`src/rtl/simple_mem_responder_if.sv`:
```
// CPU data-memory port bundle shared by the CPU (master) and the memory responder (slave).
// Handshake: the master raises mem_req with mem_we/mem_addr/mem_wdata and holds it until it sees
// mem_ready. The slave pulses mem_ready for exactly one cycle per completed transaction.
// mem_rdata and mem_err are valid only in that cycle. Dropping mem_req before mem_ready aborts.
interface simple_mem_responder_if #(
  parameter int ADDR_W = 8,
  parameter int DATA_W = 8
);
  logic              mem_req;
  logic              mem_we;
  logic [ADDR_W-1:0] mem_addr;
  logic [DATA_W-1:0] mem_wdata;
  logic              mem_ready;
  logic [DATA_W-1:0] mem_rdata;
  logic              mem_err;

  modport master (
    output mem_req, mem_we, mem_addr, mem_wdata,
    input  mem_ready, mem_rdata, mem_err
  );

  modport slave (
    input  mem_req, mem_we, mem_addr, mem_wdata,
    output mem_ready, mem_rdata, mem_err
  );
endinterface

```
`src/rtl/simple_mem_responder.sv`:
```
// Word-array memory behind the CPU mem_req/mem_ready port: configurable wait states,
// out-of-range flagging, registered outputs; FSM state is exported on state_o.
module simple_mem_responder #(
  parameter int          ADDR_W      = 8,
  parameter int          DATA_W      = 8,
  parameter int unsigned DEPTH       = 256,
  parameter int unsigned WAIT_CYCLES = 2
) (
  input  logic                   clk,
  input  logic                   rst,
  simple_mem_responder_if.slave  bus,
  output logic [1:0]             state_o
);

  typedef enum logic [1:0] {
    S_IDLE = 2'd0,
    S_WAIT = 2'd1,
    S_RESP = 2'd2
  } state_t;

  localparam int         IDX_W    = (DEPTH > 1) ? $clog2(DEPTH) : 1;
  localparam logic [3:0] CNT_INIT = (WAIT_CYCLES > 0) ? 4'(WAIT_CYCLES - 1) : 4'd0;

  state_t            state_q, state_d;
  logic [3:0]        cnt_q, cnt_d;
  logic              cap_en;
  logic              we_q;
  logic [ADDR_W-1:0] addr_q;
  logic [DATA_W-1:0] wdata_q;
  logic              ready_q, ready_d;
  logic [DATA_W-1:0] rdata_q, rdata_d;
  logic              err_q, err_d;
  logic              sel_we;
  logic [ADDR_W-1:0] sel_addr;

  logic [DATA_W-1:0] mem_q [2**IDX_W];

  function automatic logic out_of_range(input logic [ADDR_W-1:0] a);
    return 32'(a) >= DEPTH;
  endfunction

  // State register plus the request capture and registered outputs.
  always_ff @(posedge clk) begin
    if (rst) begin
      state_q <= S_IDLE;
      cnt_q   <= 4'd0;
      we_q    <= 1'b0;
      addr_q  <= '0;
      wdata_q <= '0;
      ready_q <= 1'b0;
      rdata_q <= '0;
      err_q   <= 1'b0;
    end else begin
      state_q <= state_d;
      cnt_q   <= cnt_d;
      if (cap_en) begin
        we_q    <= bus.mem_we;
        addr_q  <= bus.mem_addr;
        wdata_q <= bus.mem_wdata;
      end
      ready_q <= ready_d;
      rdata_q <= rdata_d;
      err_q   <= err_d;
    end
  end

  always_comb begin
    state_d = state_q;
    cnt_d   = cnt_q;
    cap_en  = 1'b0;
    unique case (state_q)
      S_IDLE: begin
        if (bus.mem_req) begin
          cap_en = 1'b1;
          if (WAIT_CYCLES == 0) begin
            state_d = S_RESP;
          end else begin
            state_d = S_WAIT;
            cnt_d   = CNT_INIT;
          end
        end
      end
      S_WAIT: begin
        if (!bus.mem_req) begin
          state_d = S_IDLE;
          cnt_d   = 4'd0;
        end else if (cnt_q == 4'd0) begin
          state_d = S_RESP;
        end else begin
          cnt_d = cnt_q - 4'd1;
        end
      end
      S_RESP: begin
        state_d = S_IDLE;
        cnt_d   = 4'd0;
      end
      default: begin
        state_d = S_IDLE;
        cnt_d   = 4'd0;
      end
    endcase
  end

  // With zero wait states RESP is entered straight from IDLE, before the capture lands.
  always_comb begin
    sel_we   = (state_q == S_IDLE) ? bus.mem_we   : we_q;
    sel_addr = (state_q == S_IDLE) ? bus.mem_addr : addr_q;
    ready_d  = 1'b0;
    err_d    = 1'b0;
    rdata_d  = rdata_q;
    if (state_d == S_RESP) begin
      ready_d = 1'b1;
      err_d   = out_of_range(sel_addr);
      if (!sel_we) begin
        rdata_d = out_of_range(sel_addr) ? '0 : mem_q[sel_addr[IDX_W-1:0]];
      end
    end
  end

  // The write commits at the edge that ends RESP, so a reset in RESP discards it.
  always_ff @(posedge clk) begin
    if (!rst && state_q == S_RESP && we_q && !out_of_range(addr_q)) begin
      mem_q[addr_q[IDX_W-1:0]] <= wdata_q;
    end
  end

  assign bus.mem_ready = ready_q;
  assign bus.mem_rdata = rdata_q;
  assign bus.mem_err   = err_q;
  assign state_o       = state_q;

endmodule

```
`src/flat_wrapper.sv`:
```
// flat-port wrapper written by rule: the top's interface ports become plain ports
module simple_mem_responder_flat 
#(
  parameter int          ADDR_W      = 8,
  parameter int          DATA_W      = 8,
  parameter int unsigned DEPTH       = 256,
  parameter int unsigned WAIT_CYCLES = 2
)
  (clk, rst, state_o, bus_mem_req, bus_mem_we, bus_mem_addr, bus_mem_wdata, bus_mem_ready, bus_mem_rdata, bus_mem_err);
  simple_mem_responder_if #(.ADDR_W(ADDR_W), .DATA_W(DATA_W)) bus_i ();
  input  logic clk;
  input  logic rst;
  output logic [1:0] state_o;
  input wire logic [$bits(bus_i.mem_req)-1:0] bus_mem_req;
  input wire logic [$bits(bus_i.mem_we)-1:0] bus_mem_we;
  input wire logic [$bits(bus_i.mem_addr)-1:0] bus_mem_addr;
  input wire logic [$bits(bus_i.mem_wdata)-1:0] bus_mem_wdata;
  output wire logic [$bits(bus_i.mem_ready)-1:0] bus_mem_ready;
  output wire logic [$bits(bus_i.mem_rdata)-1:0] bus_mem_rdata;
  output wire logic [$bits(bus_i.mem_err)-1:0] bus_mem_err;
  assign bus_i.mem_req = bus_mem_req;
  assign bus_i.mem_we = bus_mem_we;
  assign bus_i.mem_addr = bus_mem_addr;
  assign bus_i.mem_wdata = bus_mem_wdata;
  assign bus_mem_ready = bus_i.mem_ready;
  assign bus_mem_rdata = bus_i.mem_rdata;
  assign bus_mem_err = bus_i.mem_err;
  simple_mem_responder #(.ADDR_W(ADDR_W), .DATA_W(DATA_W), .DEPTH(DEPTH), .WAIT_CYCLES(WAIT_CYCLES)) u_core (.clk(clk), .rst(rst), .bus(bus_i), .state_o(state_o));
endmodule
```
`config.mk`:
```
export PLATFORM = asap7
export DESIGN_NAME = simple_mem_responder_flat
export DESIGN_NICKNAME = d
export VERILOG_FILES = /design/src/rtl/simple_mem_responder_if.sv /design/src/rtl/simple_mem_responder.sv /design/src/flat_wrapper.sv
export SDC_FILE = /design/constraint.sdc
export NUM_CORES = 2
export LEC_CHECK = 0
export BUFFER_PORTS_ARGS = -buffer_cell BUFx2_ASAP7_75t_R
export CAP_MARGIN = 5
export CORE_MARGIN = 1
export CORE_UTILIZATION = 45
export CORNER = WC
export CTS_CLUSTER_DIAMETER = 30
export DETAILED_ROUTE_END_ITERATION = 12
export GPL_TIMING_DRIVEN = 0
export PLACE_DENSITY = 0.6
export SYNTH_ARGS = -nofsm -noshare
export SYNTH_HDL_FRONTEND = slang
export SYNTH_SLANG_ARGS = --single-unit
```
`constraint.sdc`:
```
# times in ps, capacitances in fF
create_clock -name clk -period 900 [get_ports clk]
set_input_delay 90 -clock clk [delete_from_list [all_inputs] [get_ports clk]]
set_output_delay 90 -clock clk [all_outputs]
set_load 1 [all_outputs]
```
# After elaboration in Yosys (flattened, before gate mapping)
# Memory sizes are Yosys's and may differ from the RTL's. A register that Yosys moved wholly into a read port is not among the register bits.
# Index checks and enable logic that the tools add are counted.
dict set report totals {
  n_memories 1
  output_inout_bits 12
  ram_bits 2048
  regBits 24
  word_cells 36
}
dict set report op_classes {
  n_eq_ne 5
  reduce_logical 7
  n_addsub 1
  muxes 15
  n_bitwise 1
}
# memory depth width read_ports rd_ports_with_merged_regs wr line
set mem_list {}
lappend mem_list {u_core.mem_q 256 8 1 1 1 simple_mem_responder.sv:36} ;# logic [DATA_W-1:0] mem_q [2**IDX_W];
# cell n
set ops {}
lappend ops {{4-bit 2-to-1 mux} 3}
lappend ops {{8-bit 2-to-1 mux} 1}
lappend ops {{4-bit case mux with 2 select lines} 1}
lappend ops {{1-bit 2-to-1 mux} 6}
lappend ops {{2-bit 2-to-1 mux} 3}
lappend ops {{2-bit == test, second input constant} 2}
lappend ops {{4-bit logical NOT} 1}
lappend ops {{2-bit case mux with 2 select lines} 1}
lappend ops {{2-bit AND reduction} 2}
lappend ops {{4-bit by 1-bit subtractor with 4-bit output, second input constant} 1}
lappend ops {{3-bit != test, second input constant} 1}
lappend ops {{2-bit by 1-bit == test with 1-bit output, second input constant} 1}
lappend ops {{1-bit logical AND} 2}
lappend ops {{2-bit logical NOT} 1}
lappend ops {{2-bit != test, second input constant} 1}
lappend ops {{1-bit logical NOT} 1}
lappend ops {{1-bit inverter} 1}

# Logic depth before layout (Yosys ltp)
dict set report depth {
  ltp_word 6
  depth_mapped 15
  ltp_nobuf 9
}

# Worst setup path after synthesis
# OpenSTA, ideal clock, no wires.
dict set report synth_path {
  path_kind {flip-flop to flip-flop}
  from {register, netlist name u_core.bus.mem_ready}
  to {register u_core.rdata_q[6], in the netlist u_core.bus.mem_rdata[6], read port of u_core.mem_q}
  path_buffers 6
  slack_ps 199.7
  arrival_ps 672.7
  setup_time_ps 27.6
  path_stages_with_launch 15
  synth_period_minus_slack_ps 700.3
  cell_sequence {DFFHQNx1 > BUFx6f > AND2x4 > OR3x1 > BUFx3 > AND2x4 > BUFx4f > BUFx3 > BUFx2 > OA221x2 > OA211x2 > AO221x1 > AOI22x1 > OA211x2 > BUFx2}
}
# element line
set synth_rtl {}
lappend synth_rtl {{end, declared} simple_mem_responder.sv:31} ;# logic [DATA_W-1:0] rdata_q, rdata_d;

==> run metrics <==
synth warn=1; # port buffers=30; vias in the first global route=107303; Ports=32; Crit-path slowest cell=DFFHQNx1; Synth top cells by count=3135 x AND3x1, 2109 x AOI21x1, 2079 x DFFHQNx1, 1198 x BUFx2, 439 x NAND2x1; critical path data arrival time=1127 ps; ys flop type=DFFHQNx1; combinational fraction of design power=0.178; asr flop ratio synth=0; Slew headroom=-0.0136; Clk Latency, worst-skew pair=194 ps; die height=59.6 um; synthesized cell area=0.00149 mm2; CP top delay family=buffers and inverters; critical path required time=~1100 ps; WL final=just under 90000 um; Worst Hold Slack=around 14 ps; Final WS setup=-63.5 ps; total chip power=between 0.005 and 0.006 W; largest stage delay on the critical path=about 100 ps; reg2reg setup slack=-64 ps; router iterations before antenna repair=8; largest net degree at the start of global routing=25; kind of capture point of the worst setup path=flip-flop; DR WL/cell=7.51 um; H-Tree Depth=3; Synth cell types=41; Area growth, synth to finish=6.82%; CTS buffer count=124; max-cap violation count=0; hold path depth=4; failing checks=slew limit, setup timing; fmax=1040 MHz; Final Skew=26.9 ps; non-filler cells, final=11889; Total GRT Usage=0.286; Tcrit/Tclk final=1.07; fin. max-slew vios=7; TritonCTS clock tree=built; worst-margin pin slew=between 300 and 400 ps; FF-to-FF End=u_core.bus.mem_rdata[4]$_SDFFE_PP0P_; CP cell instances=BUFx6f, AND2x4, OR3x2, NAND2x2, BUFx2, BUFx3, BUFx5, AO32x1, OR3x1, AOI22x1, OA211x2, OAI21x1, OA31x2; status=finished with violations; Placement Rows=around 210; RSZ-0062 raised after global routing=yes; share of power burned in registers=0.411; die area=between 0.003 and 0.004 mm2; VDD IR max=0.00251 V; FF-to-FF path depth=13; most used standard cell by instance count after synthesis=AND3x1; clock root buffer=BUFx16f; critical path fanouts, max=10; Final Hold Vio Count=0; min-delay src=bus_mem_addr[5]; Sw Ratio=0.299; DRC viols=0; Hold EP=u_core.addr_q[5]$_SDFFE_PP0P_; Reg clk slew, reported paths=roughly 27 ps; grt ovf=0; ranking of synthesized cells by area=DFFHQNx1 41%, AND3x1 18%, AOI21x1 16%; GPL Wtd Cong=0.817; Inst Count DP=11638; starting density of the core=0.453; worst-case clock buffer depth=4; dpl ws=-191 ps; min Tclk post-route=964 ps; vias per cell=12.3; Final #Nets=11178; Post-Syn Area per Cell=0.136 um2; Core ar.=0.00329 mm2; kind of critical path=reg2reg; setup violators final=350; CP Launch Type=flip-flop; Hold Path Class=in2reg; number of antenna diodes=0; Switch Pwr=0.00158 W; Detailed Route Iter0 Violations=4886; Die Width=between 50 and 60 um; number of synthesized register bits=2079; P_int=0.00368 W; post-route ant nets=0; final setup TNS=-4460 ps; clock share of power=0.411; first-pass GRT wire length=108000 um; Fillers=~16000; HPWL after DPL=approximately 63000 um; leakage dissipation=20400 nW; post-synthesis sequential area ratio=0.406; RR Startpoint=u_core.bus.mem_ready$_SDFF_PP0_; Worst Path Buf+Inv=4; via count=146295; Mapped Cells=10970; Clock Sinks=2079; power per cell area=3310 mW/mm2; layout cell share with drive strength beyond 1=0.180; top cell type's share of synthesized area=0.406; Yosys top cell by area=DFFHQNx1; syn nets=10990
==> layout by cell type (no fill, tap or decap), drive strengths merged, types with 103 or more instances in the layout <==
master | synthesis | final
AO21 | 291 | 291
OAI22 | 132 | 132
OA21 | 103 | 103
AOI21 | 2109 | 2109
AOI211 | 380 | 380
OR4 | 168 | 168
INV | 149 | 172
BUF | 1280 | 1534
DFFHQN | 2079 | 2079
NAND2 | 444 | 444
OA211 | 135 | 135
AND3 | 3135 | 3135
==> final cells by class <==
cell class | count | area (um2) | area share
Buffer | 1277 | 103 | 0.0648
Clock inverter | 27 | 3.32 | 0.00209
Tap cell | 638 | 18.6 | 0.0117
Tie cell | 1 | 0.0437 | 0.0000275
Clock buffer | 192 | 66.5 | 0.0417
Timing Repair Buffer | 65 | 4.81 | 0.00302
Multi-Input combinational cell | 7461 | 784 | 0.492
Sequential cell | 2079 | 606 | 0.380
Inverter | 149 | 6.52 | 0.00409
==> tightest hold or removal path, stage by stage <==
cell and delay, ps:
BUFx2 23, BUFx2 33, OA211x2 49, BUFx2 29
==> power groups by stage <==
stage          registers, W  clock network (W)  logic [W]
2_1_floorplan       0.00224                  0   0.000441
3_3_place_gp        0.00224                  0   0.000821
3_5_place_dp        0.00224                  0   0.000822
4_1_cts             0.00217            0.00211   0.000836
5_1_grt             0.00217            0.00218   0.000872
6_report            0.00217            0.00217   0.000937
==> layer usage <==
metal / vias to the layer above / wire (um) / GRT usage
M1: 40316 / - / -
M2: 77260 / 22000 / 0.504
M3: 21911 / 34600 / 0.477
M4: 5688 / 21600 / 0.274
M5: 1058 / 9620 / 0.177
M6: 62 / 1380 / 0.0138
M7: - / 93 / 0.000790
==> registers in the layout, summed over array words and instances (netlist names) <==
signal,cells
u_core.bus.mem_ready,1
u_core.we_q,1
u_core.cnt_q,4
u_core.addr_q,8
u_core.mem_q,2048
u_core.state_o,1
u_core.wdata_q,8
u_core.bus.mem_rdata,8
==> what timing repair did <==
action	4_1_cts	5_1_grt
setup buffers	4	1
endpoints found under the setup margin	8	39
pin swaps	3	2
resized for setup	358	169
endpoints found under the hold margin	22	0
hold buffers	30	0
==> stage by stage <==
stage          cell area (um2)  utilization
2_1_floorplan             1490            -
3_3_place_gp              1510        0.459
3_5_place_dp              1510        0.459
4_1_cts                   1590        0.483
5_1_grt                   1590        0.484
6_report                  1590        0.484
==> logic make-up after synthesis <==
group,count (synthesis),synth area share
other,1,0.0000293
buffers and inverters,1429,0.0681
DFF,2079,0.406
AOI/OAI and AO/OA,3423,0.285
and+or+nand+nor,4038,0.241
==> how the worst max path moves through the flow <==
stage / startpoint / endpoint / slack [ps] / cells after the start
floorplan: u_core.bus.mem_ready$_SDFF_PP0_ / u_core.bus.mem_rdata[6]$_SDFFE_PP0P_ / 200 / 14
global placement: bus_mem_addr[1] / u_core.bus.mem_rdata[4]$_SDFFE_PP0P_ / -191 / 13
detailed placement: bus_mem_addr[1] / u_core.bus.mem_rdata[4]$_SDFFE_PP0P_ / -191 / 13
CTS: u_core.bus.mem_ready$_SDFF_PP0_ / u_core.bus.mem_rdata[3]$_SDFFE_PP0P_ / -0.1 / 14
global route: u_core.bus.mem_ready$_SDFF_PP0_ / u_core.bus.mem_rdata[4]$_SDFFE_PP0P_ / -9 / 12
finish: u_core.bus.mem_ready$_SDFF_PP0_ / u_core.bus.mem_rdata[4]$_SDFFE_PP0P_ / -64 / 13
(Power assumes the default switching activity.)
